<file path="src/rtl/mipi_phy_pkg.sv">
// Shared definitions for the MIPI D-PHY link: FSM states, sync byte, LP line codes.
package mipi_phy_pkg;

    typedef enum logic [2:0] {
        ST_STOP,
        ST_HS_RQST,
        ST_HS_PRPR,
        ST_HST,
        ST_ERR
    } state_t;

    localparam logic [7:0] SYNC_BYTE = 8'hB8;

    localparam logic [1:0] LP_11 = 2'b11;
    localparam logic [1:0] LP_01 = 2'b01;
    localparam logic [1:0] LP_00 = 2'b00;
    localparam logic [1:0] LP_10 = 2'b10;

    // True when v differs from the sync byte in exactly one bit position.
    function automatic logic near_sync(input logic [7:0] v);
        return $countones(v ^ SYNC_BYTE) == 1;
    endfunction

endpackage

</file>
<file path="src/rtl/mipi_lp_filt.sv">
// LP line conditioning: 2-FF synchronizer followed by a run-length glitch filter.
// The output code changes only after LP_FILT consecutive identical synchronized samples.
module mipi_lp_filt #(
    parameter int LP_FILT = 4
) (
    input  logic       clk_ser,
    input  logic       resetb,
    input  logic [1:0] lp_async,
    output logic [1:0] lp
);
    import mipi_phy_pkg::*;

    logic [1:0] meta_q;
    logic [1:0] sync_q;
    logic [1:0] prev_q;
    logic [1:0] lp_q;
    logic [3:0] run_q;
    logic [4:0] run_n;
    logic       stable;

    // run_n is the length of the current run of equal samples, including this one
    always_comb begin
        run_n  = (sync_q == prev_q) ? ({1'b0, run_q} + 5'd1) : 5'd1;
        stable = (run_n >= 5'(LP_FILT));
    end

    always_ff @(posedge clk_ser or negedge resetb) begin
        if (!resetb) begin
            meta_q <= LP_11;
            sync_q <= LP_11;
            prev_q <= LP_11;
            lp_q   <= LP_11;
            run_q  <= 4'(LP_FILT);
        end else begin
            meta_q <= lp_async;
            sync_q <= meta_q;
            prev_q <= sync_q;
            run_q  <= stable ? 4'(LP_FILT) : run_n[3:0];
            if (stable) begin
                lp_q <= sync_q;
            end
        end
    end

    assign lp = lp_q;

endmodule

</file>
<file path="src/rtl/mipi_phy_deser.sv">
// Single-lane MIPI D-PHY HS receive deserializer with LP-based SoT/EoT detection.
// Define MIPI_PHY_DESER_SYNC_TOL_EN to also accept a sync byte with a single bit error.
module mipi_phy_deser
    import mipi_phy_pkg::*;
#(
    parameter int NUM_DATA_LANES = 1,
    parameter int LP_FILT        = 4,
    parameter int SYNC_TIMEOUT   = 64,
    parameter int TRAIL_DROP     = 2
) (
    input  logic       clk_ser,
    input  logic       resetb,
    input  logic       enable,
    input  logic       mdp,
    input  logic       mdp_lp,
    input  logic       mdn_lp,
    output logic [7:0] data,
    output logic       we,
    output logic       active,
    output logic       eot,
    output logic       sot_err,
    output logic       sync_soft_err,
    output state_t     fsm_state
);

    localparam int BUF_D = (TRAIL_DROP == 0) ? 1 : TRAIL_DROP;

    if (NUM_DATA_LANES != 1) begin : g_lane_check
        $error("mipi_phy_deser supports exactly one data lane");
    end

    logic [1:0] lp;

    mipi_lp_filt #(.LP_FILT(LP_FILT)) u_lp_filt (
        .clk_ser  (clk_ser),
        .resetb   (resetb),
        .lp_async ({mdp_lp, mdn_lp}),
        .lp       (lp)
    );

    state_t     state_q, state_n;
    logic [7:0] sync_q, sync_n;
    logic [9:0] tmo_q, tmo_n;
    logic [2:0] bit_q, bit_n;
    logic [7:0] byte_q, byte_n;
    logic [2:0] cnt_q, cnt_n;
    logic [7:0] buf_q [BUF_D];
    logic [7:0] buf_n [BUF_D];
    logic [7:0] data_q, data_n;
    logic       we_q, we_n;
    logic       active_q, active_n;
    logic       eot_q, eot_n;
    logic       sot_q, sot_n;
    logic       soft_q, soft_n;

    logic [7:0] sync_shift;
    logic [7:0] byte_shift;
    logic       sync_ok;
    logic       soft_hit;

    // First received bit ends up in bit 0 of both shift registers
    assign sync_shift = {mdp, sync_q[7:1]};
    assign byte_shift = {mdp, byte_q[7:1]};

`ifdef MIPI_PHY_DESER_SYNC_TOL_EN
    assign sync_ok  = (sync_shift == SYNC_BYTE) || near_sync(sync_shift);
    assign soft_hit = (sync_shift != SYNC_BYTE) && near_sync(sync_shift);
`else
    assign sync_ok  = (sync_shift == SYNC_BYTE);
    assign soft_hit = 1'b0;
`endif

    always_comb begin
        state_n  = state_q;
        sync_n   = sync_q;
        tmo_n    = tmo_q;
        bit_n    = bit_q;
        byte_n   = byte_q;
        cnt_n    = cnt_q;
        buf_n    = buf_q;
        data_n   = data_q;
        we_n     = 1'b0;
        active_n = active_q;
        eot_n    = 1'b0;
        sot_n    = 1'b0;
        soft_n   = 1'b0;

        if (!enable) begin
            state_n  = ST_STOP;
            cnt_n    = '0;
            active_n = 1'b0;
        end else begin
            case (state_q)
                ST_STOP: begin
                    if (lp == LP_01) state_n = ST_HS_RQST;
                end
                ST_HS_RQST: begin
                    if (lp == LP_00) begin
                        state_n = ST_HS_PRPR;
                        sync_n  = '0;
                        tmo_n   = '0;
                    end else if (lp == LP_11 || lp == LP_10) begin
                        state_n = ST_STOP;
                    end
                end
                ST_HS_PRPR: begin
                    if (lp == LP_11) begin
                        state_n = ST_STOP;
                    end else begin
                        sync_n = sync_shift;
                        if (sync_ok) begin
                            state_n  = ST_HST;
                            active_n = 1'b1;
                            bit_n    = '0;
                            cnt_n    = '0;
                            soft_n   = soft_hit;
                        end else if (tmo_q >= 10'(SYNC_TIMEOUT - 1)) begin
                            state_n = ST_ERR;
                            sot_n   = 1'b1;
                        end else begin
                            tmo_n = tmo_q + 10'd1;
                        end
                    end
                end
                ST_HST: begin
                    // EoT takes priority over a byte completing in the same cycle
                    if (lp == LP_11) begin
                        state_n  = ST_STOP;
                        eot_n    = 1'b1;
                        active_n = 1'b0;
                        cnt_n    = '0;
                    end else begin
                        byte_n = byte_shift;
                        bit_n  = bit_q + 3'd1;
                        if (bit_q == 3'd7) begin
                            if (TRAIL_DROP == 0) begin
                                data_n = byte_shift;
                                we_n   = 1'b1;
                            end else if (cnt_q == 3'(TRAIL_DROP)) begin
                                data_n = buf_q[0];
                                we_n   = 1'b1;
                                for (int i = 0; i < BUF_D - 1; i++) begin
                                    buf_n[i] = buf_q[i + 1];
                                end
                                buf_n[BUF_D - 1] = byte_shift;
                            end else begin
                                for (int i = 0; i < BUF_D; i++) begin
                                    if (i == int'(cnt_q)) buf_n[i] = byte_shift;
                                end
                                cnt_n = cnt_q + 3'd1;
                            end
                        end
                    end
                end
                ST_ERR: begin
                    if (lp == LP_11) state_n = ST_STOP;
                end
                default: state_n = ST_STOP;
            endcase
        end
    end

    always_ff @(posedge clk_ser or negedge resetb) begin
        if (!resetb) begin
            state_q  <= ST_STOP;
            sync_q   <= '0;
            tmo_q    <= '0;
            bit_q    <= '0;
            byte_q   <= '0;
            cnt_q    <= '0;
            for (int i = 0; i < BUF_D; i++) buf_q[i] <= '0;
            data_q   <= '0;
            we_q     <= 1'b0;
            active_q <= 1'b0;
            eot_q    <= 1'b0;
            sot_q    <= 1'b0;
            soft_q   <= 1'b0;
        end else begin
            state_q  <= state_n;
            sync_q   <= sync_n;
            tmo_q    <= tmo_n;
            bit_q    <= bit_n;
            byte_q   <= byte_n;
            cnt_q    <= cnt_n;
            buf_q    <= buf_n;
            data_q   <= data_n;
            we_q     <= we_n;
            active_q <= active_n;
            eot_q    <= eot_n;
            sot_q    <= sot_n;
            soft_q   <= soft_n;
        end
    end

    assign data          = data_q;
    assign we            = we_q;
    assign active        = active_q;
    assign eot           = eot_q;
    assign sot_err       = sot_q;
    assign sync_soft_err = soft_q;
    assign fsm_state     = state_q;

endmodule

</file>
<file path="config.mk">
export PLATFORM = ihp-sg13g2
export DESIGN_NAME = mipi_phy_deser
export DESIGN_NICKNAME = d
export VERILOG_FILES = /design/src/rtl/mipi_phy_pkg.sv /design/src/rtl/mipi_lp_filt.sv /design/src/rtl/mipi_phy_deser.sv
export SDC_FILE = /design/constraint.sdc
export NUM_CORES = 1
export LEC_CHECK = 0
export BUFFER_PORTS_ARGS = -buffer_cell sg13g2_buf_4
export CORE_MARGIN = 20
export CORE_UTILIZATION = 50
export CTS_BUF_LIST = sg13g2_buf_2
export DETAILED_ROUTE_END_ITERATION = 16
export PLACE_DENSITY_LB_ADDON = 0.15
export SYNTH_ARGS = -nofsm -noshare
export SYNTH_HDL_FRONTEND = slang
export SYNTH_SLANG_ARGS = --single-unit
</file>
<file path="constraint.sdc">
create_clock -name clk_ser -period 1.94 [get_ports clk_ser]
set_clock_uncertainty 0.2 [all_clocks]
set_input_delay 0.582 -clock clk_ser [delete_from_list [all_inputs] [get_ports clk_ser]]
set_output_delay 0.582 -clock clk_ser [all_outputs]
set_load 0.02 [all_outputs]
</file>
# After elaboration in Yosys (flattened, before gate mapping)
# Cells that the tools add are included.
word_totals:
  reg_bits: 75
  in_bits: 6
classes:
  addsub: 4
  order_cmp: 2
  n_eq_ne: 28
  muxes: 49
  bitwise: 1
  reduce_logical: 19
op_table:
  columns: ["operator", "n"]
  rows:
  - ["$mux 3", 15]
  - ["$mux 10", 4]
  - ["$mux 8", 4]
  - ["$reduce_and 5->1", 5]
  - ["$pmux 10 s2", 1]
  - ["$mux 1", 17]
  - ["$mux 16", 1]
  - ["$pmux 8 s2", 1]
  - ["$ne 2x2->1 const B", 6]
  - ["$ne 3x3->1 const B", 4]
  - ["$ne 4x4->1 const B", 3]
  - ["$pmux 3 s2", 2]
  - ["$pmux 3 s4", 1]
  - ["$reduce_and 4->1", 3]
  - ["$add 10x1->10 const B", 1]
  - ["$ge 10x6->1 const B", 1]
  - ["$eq 3x2->1 const B", 3]
  - ["$eq 8x8->1 const B", 1]
  - ["$reduce_bool 2->1", 4]
  - ["$add 3x1->3 const B", 2]
  - ["$eq 3x3->1 const B", 2]
  - ["$logic_not 3->1", 2]
  - ["$reduce_and 6->1", 1]
  - ["$add 4x1->5 const B", 1]
  - ["other kinds (17)", 18]

# Depth between registers and ports, before layout
# Gate-level depths: netlist of run 1.
logic_depth:
  word_depth: 6
  mapped_depth: 7

# Cells and area by module
# From an unflattened synthesis of run 1, not the netlist that was laid out.
hier_totals:
  hier_cells: 292
  area_unflattened_um2: 5974.7
by_module_without_submodules:
  columns: ["mod", "instances", "cells_each", "area_each_um2"]
  rows:
  - ["mipi_phy_deser", 1, 254, 5160.0]
  - ["mipi_lp_filt", 1, 38, 814.7]

# Least setup slack after synthesis of run 1
# No wires, ideal clock.
synth_timing:
  path_kind: "input port to flip-flop"
  startpoint: "input port mdp"
  endpoint: "register cnt_q[2]"
  setup_ns: 0.119
  arrival_ns: 1.322
  required_ns: 1.621
  path_slack_ns: 0.299
  cell_stages: 5
  path_buffers: 0
  cell_sequence: "nand4_1 nor4_2 a221oi_1 a21o_1 a21o_1"
synth_via:
  elab_chain_cells: 3
synth_rtl:
  columns: ["item", "line", "rtl"]
  rows:
  - ["from (decl)", "mipi_phy_deser.sv:14", "input logic mdp,"]
  - ["$eq 8x8->1", "mipi_phy_deser.sv:69", "assign sync_ok = (sync_shift == SYNC_BYTE);"]
  - ["$ne 3x3->1 (no line)", null, null]
  - ["$reduce_and 5->1 (no line)", null, null]
  - ["to (signal assigned)", "mipi_phy_deser.sv:184", "cnt_q <= cnt_n;"]
  - ["to (decl)", "mipi_phy_deser.sv:46", "logic [2:0] cnt_q, cnt_n;"]
# Every way passes these cells.
# A chain may end at the register's enable or synchronous reset.

# Worst setup path after layout of run 1
layout_timing:
  startpoint: "register state_q[1] (netlist: fsm_state[1])"
  endpoint: "output port fsm_state[1]"
layout_lines:
  columns: ["item", "line", "rtl"]
  rows:
  - ["from (decl)", "mipi_phy_deser.sv:41", "state_t state_q, state_n;"]
  - ["from (signal assigned)", "mipi_phy_deser.sv:179", "state_q <= state_n;"]
  - ["to (decl)", "mipi_phy_deser.sv:23", "output state_t fsm_state"]
# No word-level cell between the ends.

==> results of run 1 <==
-- layer usage --
metal / routed length (um) / GRT usage [%] / up-vias
Metal5: 0 / 0 / -
Metal4: 54 / 0.0214 / 0
Metal3: 3610 / 8.84 / 10
Metal2: 4100 / 12.8 / 909
Metal1: - / - / 1128
-- through the flow --
step | util (%) | cells | power, mW | setup WS [ns] | area [um^2]
after CTS | 58.3 | 336 | 3.25 | 0.271 | 6370
after global placement | 56.5 | 311 | 2.75 | 0.0923 | 6180
after floorplan | - | 273 | 2.63 | 0.299 | 5770
after detailed placement | 56.5 | 311 | 2.77 | 0.0973 | 6180
after global routing | 58.5 | 337 | 3.38 | 0.179 | 6390
final | 58.5 | 337 | 3.23 | 0.275 | 6390
-- cell usage after synthesis (2+ instances only) --
library cell	count
a21o_1	2
a21oi_1	3
a221oi_1	2
a22oi_1	5
and2_1	7
and4_1	2
buf_1	6
buf_2	2
buf_4	2
dfrbpq_1	72
inv_1	12
mux2_1	40
mux2_2	4
nand2_1	26
nand2b_1	5
nand3_1	3
nand3b_1	4
nand4_1	6
nor2_1	14
nor2b_1	6
nor3_1	6
nor4_1	3
o21ai_1	27
or2_1	2
xor2_1	3
-- cells by family (layout without fill, tap and decap cells) --
group | Yosys count | count (layout) | synth area share [%]
compound gates | 39 | 39 | 6.60
xor+xnor | 4 | 4 | 1.01
buf+inv | 22 | 86 | 2.71
simple gates | 91 | 91 | 14.4
other cells | 1 | 1 | 0.126
mux | 44 | 44 | 14.0
flops | 72 | 72 | 61.2
-- worst max-delay path: cells and delay by family, from the launching register on --
kind                   cells  cell delay (ns)
DFF                        1             0.28
buffers and inverters      2             0.28
-- power by group through the flow --
stage          Sequential (mW)  Clock [mW]  Combinational (mW)
2_1_floorplan             2.37           0               0.261
3_3_place_gp              2.39           0               0.363
3_5_place_dp              2.39           0               0.372
4_1_cts                   2.36       0.520               0.374
5_1_grt                   2.37       0.584               0.420
6_report                  2.36       0.506               0.371
-- final cells by class --
class                      instances  area [um^2]  share of cell area (%)
tie                                1         7.26                   0.114
timing repair buffer              49          517                    8.09
clock buffer                      17          154                    2.41
inverter                          12         65.3                    1.02
clock inverter                     8         43.5                   0.681
sequential                        72         3530                    55.2
multi-input combinational        178         2080                    32.5
-- worst paths after layout --
kind | to | slack, ns | cells after the start
max | fsm_state[1] | 0.28 | 2
min reg2reg | u_lp_filt.sync_q[1]$_DFF_PN1_ | -0.0003 | 0
max reg2reg | data[3]$_DFFE_PN0P_ | 0.32 | 5
max in group asynchronous | bit_q[1]$_DFFE_PN0P_ | 0.87 | 3
min in group asynchronous | buf_q[14]$_DFFE_PN0P_ | 0.25 | 1
min | u_lp_filt.sync_q[1]$_DFF_PN1_ | -0.0003 | 0
-- state kept, by name (all words and copies together), names as in the netlist, 2 cells and up --
signal	cells
bit_q	3
buf_q	16
byte_q	7
cnt_q	3
data	8
fsm_state	3
sync_q	7
tmo_q	10
u_lp_filt.lp	2
u_lp_filt.meta_q	2
u_lp_filt.prev_q	2
u_lp_filt.run_q	3
u_lp_filt.sync_q	2
==> impl_metrics.ini, run 1 <==
[outcome]
status = complete, but fails checks
violations = hold timing, fanout limit

[setup_path]
start_kind = flip-flop
crit_fanout = 8
critPathKind = reg -> out
cp_data_required_time_ns = 1.16
arrival_ns = 0.88
critPathSlowestCell = dfrbpq_1
cp-end-kind = output pin
crit_chain = buf_2 -> buf_4
crit_start = fsm_state[1]$_DFFE_PN0P_
rr_startpoint = fsm_state[0]$_DFFE_PN0P_
max_stage_delay_ns = 0.28

[routing]
wl_per_cell_um = 23.1
ant_nets = 0
drt_wl_total_mm = 7.77
via_count = 2047
vias_per_cell = 6.07
drc = 0
drt-initial-drc-count = 116
drt_first_pass_iters = 4

[power_and_ir_drop]
pwr-share-comb_pct = 11.5
power_frac_seq_pct = 72.9
netSwitchingPower_uw = 633
switching_share_pct = 19.6
clockPowerShare_pct = 15.7
p_per_area_nw_per_um2 = 506
p_leak_nw = 315
p_int_mw = 2.60
peakVddDrop_uv = 3110

[sta]
drv_fanout = 1
slew_viol_final = 0
worst_slew_pin_slew_ns = 0.279
max_freq_mhz = 601
rsz0062_at_grt = false
whs_ns = -0.000347
hold_viol = 1
tns_ns = 0
period_share_pct = 85.8
slew_headroom_pct = 88.9
setup_viol = 0
fin_crit_ns = 1.66

[synth]
postSynthAreaPerCell_um2 = 21.1
yosysTopAreaCellShare_pct = 61.2
synth.largest_area_cell = dfrbpq_1
yosys-top-cells-area = dfrbpq_1 (61%), mux2_1 (13%), o21ai_1 (4.2%)
yosysSeqAreaShare_pct = 61.2
synth_warnings = 1
yosys.cell_types.count = 34
ys.flop_type = dfrbpq_1
ys_ff_latch = 72
synth_area_um2 = 5770
synth_nets = 279
syn-instance-count = 273

[min_path]
hold_path.startpoint = u_lp_filt.meta_q[1]$_DFF_PN1_
hold_path_class = reg -> reg

[die]
die_y_um = 147
initial_core_util_pct = 52.8
dieArea_um2 = 21700
io_pins = 22
chipWidth_um = 147
rows = 27
core_um2 = 10900
tap_cells = 0

[global_route]
antenna_found_initial = 0
grt_max_degree = 17
grt_pass1_wl_mm = 12.8
grt_use_total_pct = 5.29
grt_pass1_vias = 2171
overflow = 0

[job]
maxCapViolCount = 0

[clock_tree]
cts_buffers = 17
clkSinkCount = 72
clk_latency_ns = 0.34
post-cts-setup-buffer-count = 0
cts_root_buf = buf_2
hold_buffers = 0
cts_tree = done
cts_resized = 0
cts_max_level = 4
clk_pin_slew_ns = 0.06
cts.path.max_buffers = 2

[final_layout]
num-fill-cells = 577
drive_gt1_share_pct = 14.8
synthToLayoutAreaGrowth_pct = 10.8
diodes = 0
layout_commonest_cell = dfrbpq_1
layout.nets = 337
final_cell_mix = dfrbpq_1 (72), mux2_1 (40), o21ai_1 (27)

[placed_design]
place.gp.congestion = 0.477
io_buffers = 20
dp_hpwl_mm = 5.64
(Power assumes the default switching activity.)
==> run 2: changes to the inputs <==
Settings changed: SKIP_CTS_REPAIR_TIMING set to 1.
Clock period 1.94 ns to 1.34 ns, I/O delays scaled along.
==> impl_metrics.ini, run 2 (synthesized netlist as in run 1, its figures left out) <==
[clock_tree]
cts_tree = done
clk_latency_ns = 0.33
clk_pin_slew_ns = 0.07
clkSinkCount = 72
cts_root_buf = buf_2
cts.path.max_buffers = 2
cts_buffers = 17
cts_max_level = 4

[final_layout]
final_cell_mix = dfrbpq_1 (68), buf_1 (46), mux2_1 (40)
layout_commonest_cell = dfrbpq_1
diodes = 0
largest_reg_flops = 16
drive_gt1_share_pct = 23.8
layout.nets = 383
largest_register = buf_q
synthToLayoutAreaGrowth_pct = 22.8
design_area_um2 = 7080

[routing]
drt_wl_total_mm = 8.42
drt-initial-drc-count = 148
wl_per_cell_um = 21.6
drc = 0
ant_nets = 0
drt_first_pass_iters = 4
via_count = 2253
vias_per_cell = 5.78

[die]
dieArea_um2 = 21700
rows = 27
initial_core_util_pct = 52.8
io_pins = 22
core_um2 = 10900
chipWidth_um = 147
die_y_um = 147
tap_cells = 0

[setup_path]
critPathKind = reg -> reg
crit_fanout = 6
arrival_ns = 1.35
cp_data_required_time_ns = 1.33
cp-end-kind = flip-flop
start_kind = flip-flop

[global_route]
use_metal4_pct = 0.0856
use_metal3_pct = 8.77
antenna_found_initial = 0
grt_pass1_vias = 2331
busiest_layer = Metal2
overflow = 0
metal2_usage_pct = 13.9
grt_pass1_wl_mm = 13.6
grt_max_degree = 17
grt_use_total_pct = 5.52

[sta]
worst_slew_pin_slew_ns = 0.294
slew_viol_final = 0
setup_slack_ns = -0.0165
rsz0062_at_grt = true
whs_ns = 0.00565
hold_viol = 0
period_share_pct = 101
max_freq_mhz = 737
setup_viol = 7
drv_fanout = 1
tns_ns = -0.0552
slew_headroom_pct = 88.3
fin_crit_ns = 1.36

[power_and_ir_drop]
p_leak_nw = 289
clockPowerShare_pct = 17.0
power_frac_seq_pct = 67.9
p_int_mw = 3.99
peakVddDrop_uv = 8610
pwr-share-comb_pct = 15.1
netSwitchingPower_uw = 983
switching_share_pct = 19.8
p_per_area_nw_per_um2 = 702

[placed_design]
io_buffers = 20
place.gp.congestion = 0.477
dp_hpwl_mm = 6.23
placed_area_um2 = 6540

[min_path]
hold_path_class = reg -> reg

[outcome]
status = complete, but fails checks
violations = fanout limit, setup timing

[job]
maxCapViolCount = 0
==> run 2: worst paths after layout <==
check | start | to | slack [ns] | depth (start not counted)
min | u_lp_filt.meta_q[0]$_DFF_PN1_ | u_lp_filt.sync_q[0]$_DFF_PN1_ | 0.006 | 0
max in group asynchronous | resetb | cnt_q[0]$_DFFE_PN0P_ | 0.56 | 2
min in group asynchronous | resetb | tmo_q[6]$_DFFE_PN0P_ | 0.09 | 1
min reg2reg | u_lp_filt.meta_q[0]$_DFF_PN1_ | u_lp_filt.sync_q[0]$_DFF_PN1_ | 0.006 | 0
max | u_lp_filt.lp[1]$_DFFE_PN1P_ | cnt_q[0]$_DFFE_PN0P_ | -0.02 | 7
max reg2reg | u_lp_filt.lp[1]$_DFFE_PN1P_ | cnt_q[0]$_DFFE_PN0P_ | -0.02 | 7
==> run 2: metrics by stage <==
stage | total power, mW | util (%) | cells | setup slack [ns]
after floorplan | 3.82 | - | 273 | -0.111
after global placement | 4.08 | 59.9 | 345 | -0.237
after detailed placement | 4.10 | 59.9 | 345 | -0.294
after CTS | 4.92 | 62.3 | 377 | -0.163
after global routing | 5.18 | 64.8 | 390 | -0.106
final | 4.97 | 64.8 | 390 | -0.0165
==> run 2: power by group through the flow <==
stage / Sequential (mW) / Combinational (mW) / Clock [mW]
2_1_floorplan: 3.43 / 0.388 / 0
3_3_place_gp: 3.42 / 0.662 / 0
3_5_place_dp: 3.42 / 0.679 / 0
4_1_cts: 3.37 / 0.673 / 0.873
5_1_grt: 3.39 / 0.831 / 0.956
6_report: 3.38 / 0.752 / 0.844
==> run 2: worst max-delay path, cell delays in order, from the launching register on <==
cell and delay, ns:
dfrbpq_1 0.19, buf_2 0.10, o21ai_1 0.14, nor2_1 0.07, a221oi_1 0.27, buf_1 0.15
o21ai_1 0.06, o21ai_1 0.04
==> run 2: per-layer routing <==
metal,part of all wire (%),wire (um)
Metal3,43,3590
Metal2,53,4490
Metal4,3.5,296
Metal5,0.48,40
==> run 2: area by class of cell <==
type                       count  area (um^2)
tie                            1         7.26
sequential                    72         3530
timing repair buffer          95         1100
clock inverter                 8         43.5
inverter                      12         65.3
clock buffer                  24          218
multi-input combinational    178         2110
fill                         519         3850
==> run 3: changes to the inputs <==
Settings changed: ABC_AREA set to 1, CORE_ASPECT_RATIO set to 1.75, SYNTH_HIERARCHICAL set to 1.
==> impl_metrics.ini, run 3 <==
[global_route]
grt_max_degree = 17
grt_pass1_wl_mm = 14.8
use_metal4_pct = 0.0414
grt_pass1_vias = 2511
busiest_layer = Metal2
overflow = 0
antenna_found_initial = 0
metal2_usage_pct = 17.0
grt_use_total_pct = 6.06
use_metal3_pct = 8.13

[sta]
max_freq_mhz = 747
slew_headroom_pct = 90.3
worst_slew_pin_slew_ns = 0.243
drv_fanout = 1
hold_viol = 0
fin_crit_ns = 1.34
slew_viol_final = 0
period_share_pct = 99.9
setup_viol = 0
whs_ns = 0.00431
rsz0062_at_grt = true

[setup_path]
max_stage_delay_ns = 0.24
arrival_ns = 0.74
cp_data_required_time_ns = 0.74
crit_chain = buf_8 -> buf_8
critPathKind = reg -> out
cp-end-kind = output pin
crit_fanout = 4
path_delay_family = flip-flops
cp_common_cell = buf_8
critPathSlowestCell = dfrbpq_2
start_kind = flip-flop
crit_buf_inv = 2

[synth]
syn-instance-count = 357
ys_top_cells_by_count = nand2_1 (75), dfrbpq_1 (72), o21ai_1 (45)
synth_warnings = 4
synth_nets = 363
postSynthAreaPerCell_um2 = 16.5
yosys-top-cells-area = dfrbpq_1 (60%), nand2_1 (9.3%), o21ai_1 (7.0%)
synth_area_um2 = 5870
yosysTopAreaCellShare_pct = 60.1
ys.flop_type = dfrbpq_1
synthMostInstantiatedCell = nand2_1
synth.largest_area_cell = dfrbpq_1
yosysSeqAreaShare_pct = 60.1
yosys.cell_types.count = 26
ys_ff_latch = 72

[power_and_ir_drop]
p_total_mw = 4.64
p_per_area_nw_per_um2 = 637
peakVddDrop_uv = 6640
p_leak_nw = 297

[final_layout]
fin_cells = 481
largest_register = buf_q
synthToLayoutAreaGrowth_pct = 23.9
num-fill-cells = 601
design_area_um2 = 7280
layout.nets = 474
largest_reg_flops = 16
drive_gt1_share_pct = 24.1
diodes = 0
final_cell_mix = nand2_1 (64), dfrbpq_1 (64), buf_1 (47)

[placed_design]
dp_hpwl_mm = 7.12
place.gp.congestion = 0.472
placed_area_um2 = 6700
post-place-cells = 435
io_buffers = 20

[routing]
drt_wl_total_mm = 9.36
dr_wl_metal4_um = 193
vias_per_cell = 5.42
via_count = 2605
drt-initial-drc-count = 118
wl_per_cell_um = 19.5
metal2_length_mm = 5.81
wl_metal3_mm = 3.36
ant_nets = 0
drc = 0
drt_first_pass_iters = 4

[die]
chipWidth_um = 122
core_um2 = 11400
dieArea_um2 = 22400
initial_core_util_pct = 51.5
tap_cells = 0
io_pins = 22
die_y_um = 183
rows = 37

[clock_tree]
cts.path.max_buffers = 2
cts_tree = done
clk_pin_slew_ns = 0.06
clk_latency_ns = 0.34
cts_root_buf = buf_2
cts_buffers = 17
clkSinkCount = 72
cts_max_level = 4

[outcome]
status = complete, but fails checks
violations = fanout limit

[min_path]
hold_path_class = reg -> reg

[job]
maxCapViolCount = 0
-- run 3: layout make-up --
class                      count  area, um^2  share of cell area, %
clock buffer                  24         218                   2.99
clock inverter                 8        43.5                  0.598
inverter                      43         256                   3.51
multi-input combinational    231        2080                   28.6
sequential                    72        3540                   48.7
tie                            1        7.26                 0.0997
timing repair buffer         102        1130                   15.5
-- run 3: where the power goes --
part | switching [mW] | internal [mW]
Combinational | 0.311 | 0.252
Sequential | 0.0905 | 3.14
Clock | 0.483 | 0.363
Total | 0.884 | 3.75
-- run 3: cell families (layout without fill, tap and decap cells) --
group	Yosys count	after routing	share of synthesized area, %
compound gates	60	60	9.33
xor+xnor	6	6	1.48
buf+inv	53	177	5.75
flops	72	72	60.1
simple gates	165	165	23.3
other cells	1	1	0.124
-- run 3: worst paths after layout --
path                                               start                            end  slack [ns]  depth (start not counted)
min in group asynchronous                         resetb          sync_q[7]$_DFFE_PN0P_        0.09                          1
max in group asynchronous                         resetb           tmo_q[1]$_DFFE_PN0P_        0.55                          2
setup reg to reg                fsm_state[2]$_DFFE_PN0P_          sync_q[7]$_DFFE_PN0P_        0.06                          8
hold reg to reg            u_lp_filt/meta_q[0]$_DFF_PN1_  u_lp_filt/sync_q[0]$_DFF_PN1_       0.004                          0
hold / removal             u_lp_filt/meta_q[0]$_DFF_PN1_  u_lp_filt/sync_q[0]$_DFF_PN1_       0.004                          0
setup / recovery                fsm_state[1]$_DFFE_PN0P_                   fsm_state[1]       0.002                          2
-- run 3: per-stage QoR --
stage | utilization, % | setup WS (ns) | TNS (ns)
6_report | 63.8 | 0.00177 | 0
5_1_grt | 63.8 | -0.0810 | -0.224
4_1_cts | 61.0 | -0.0682 | -0.325
3_5_place_dp | 58.7 | -0.277 | -7.48
3_3_place_gp | 58.7 | -0.266 | -6.48
2_1_floorplan | - | -0.0341 | -0.174
-- run 3: metal layers --
layer | part of all wire, % | up-vias
Metal3 | 36 | 35
Metal5 | 0 | -
Metal2 | 62 | 1121
Metal4 | 2.1 | 0
Metal1 | - | 1449
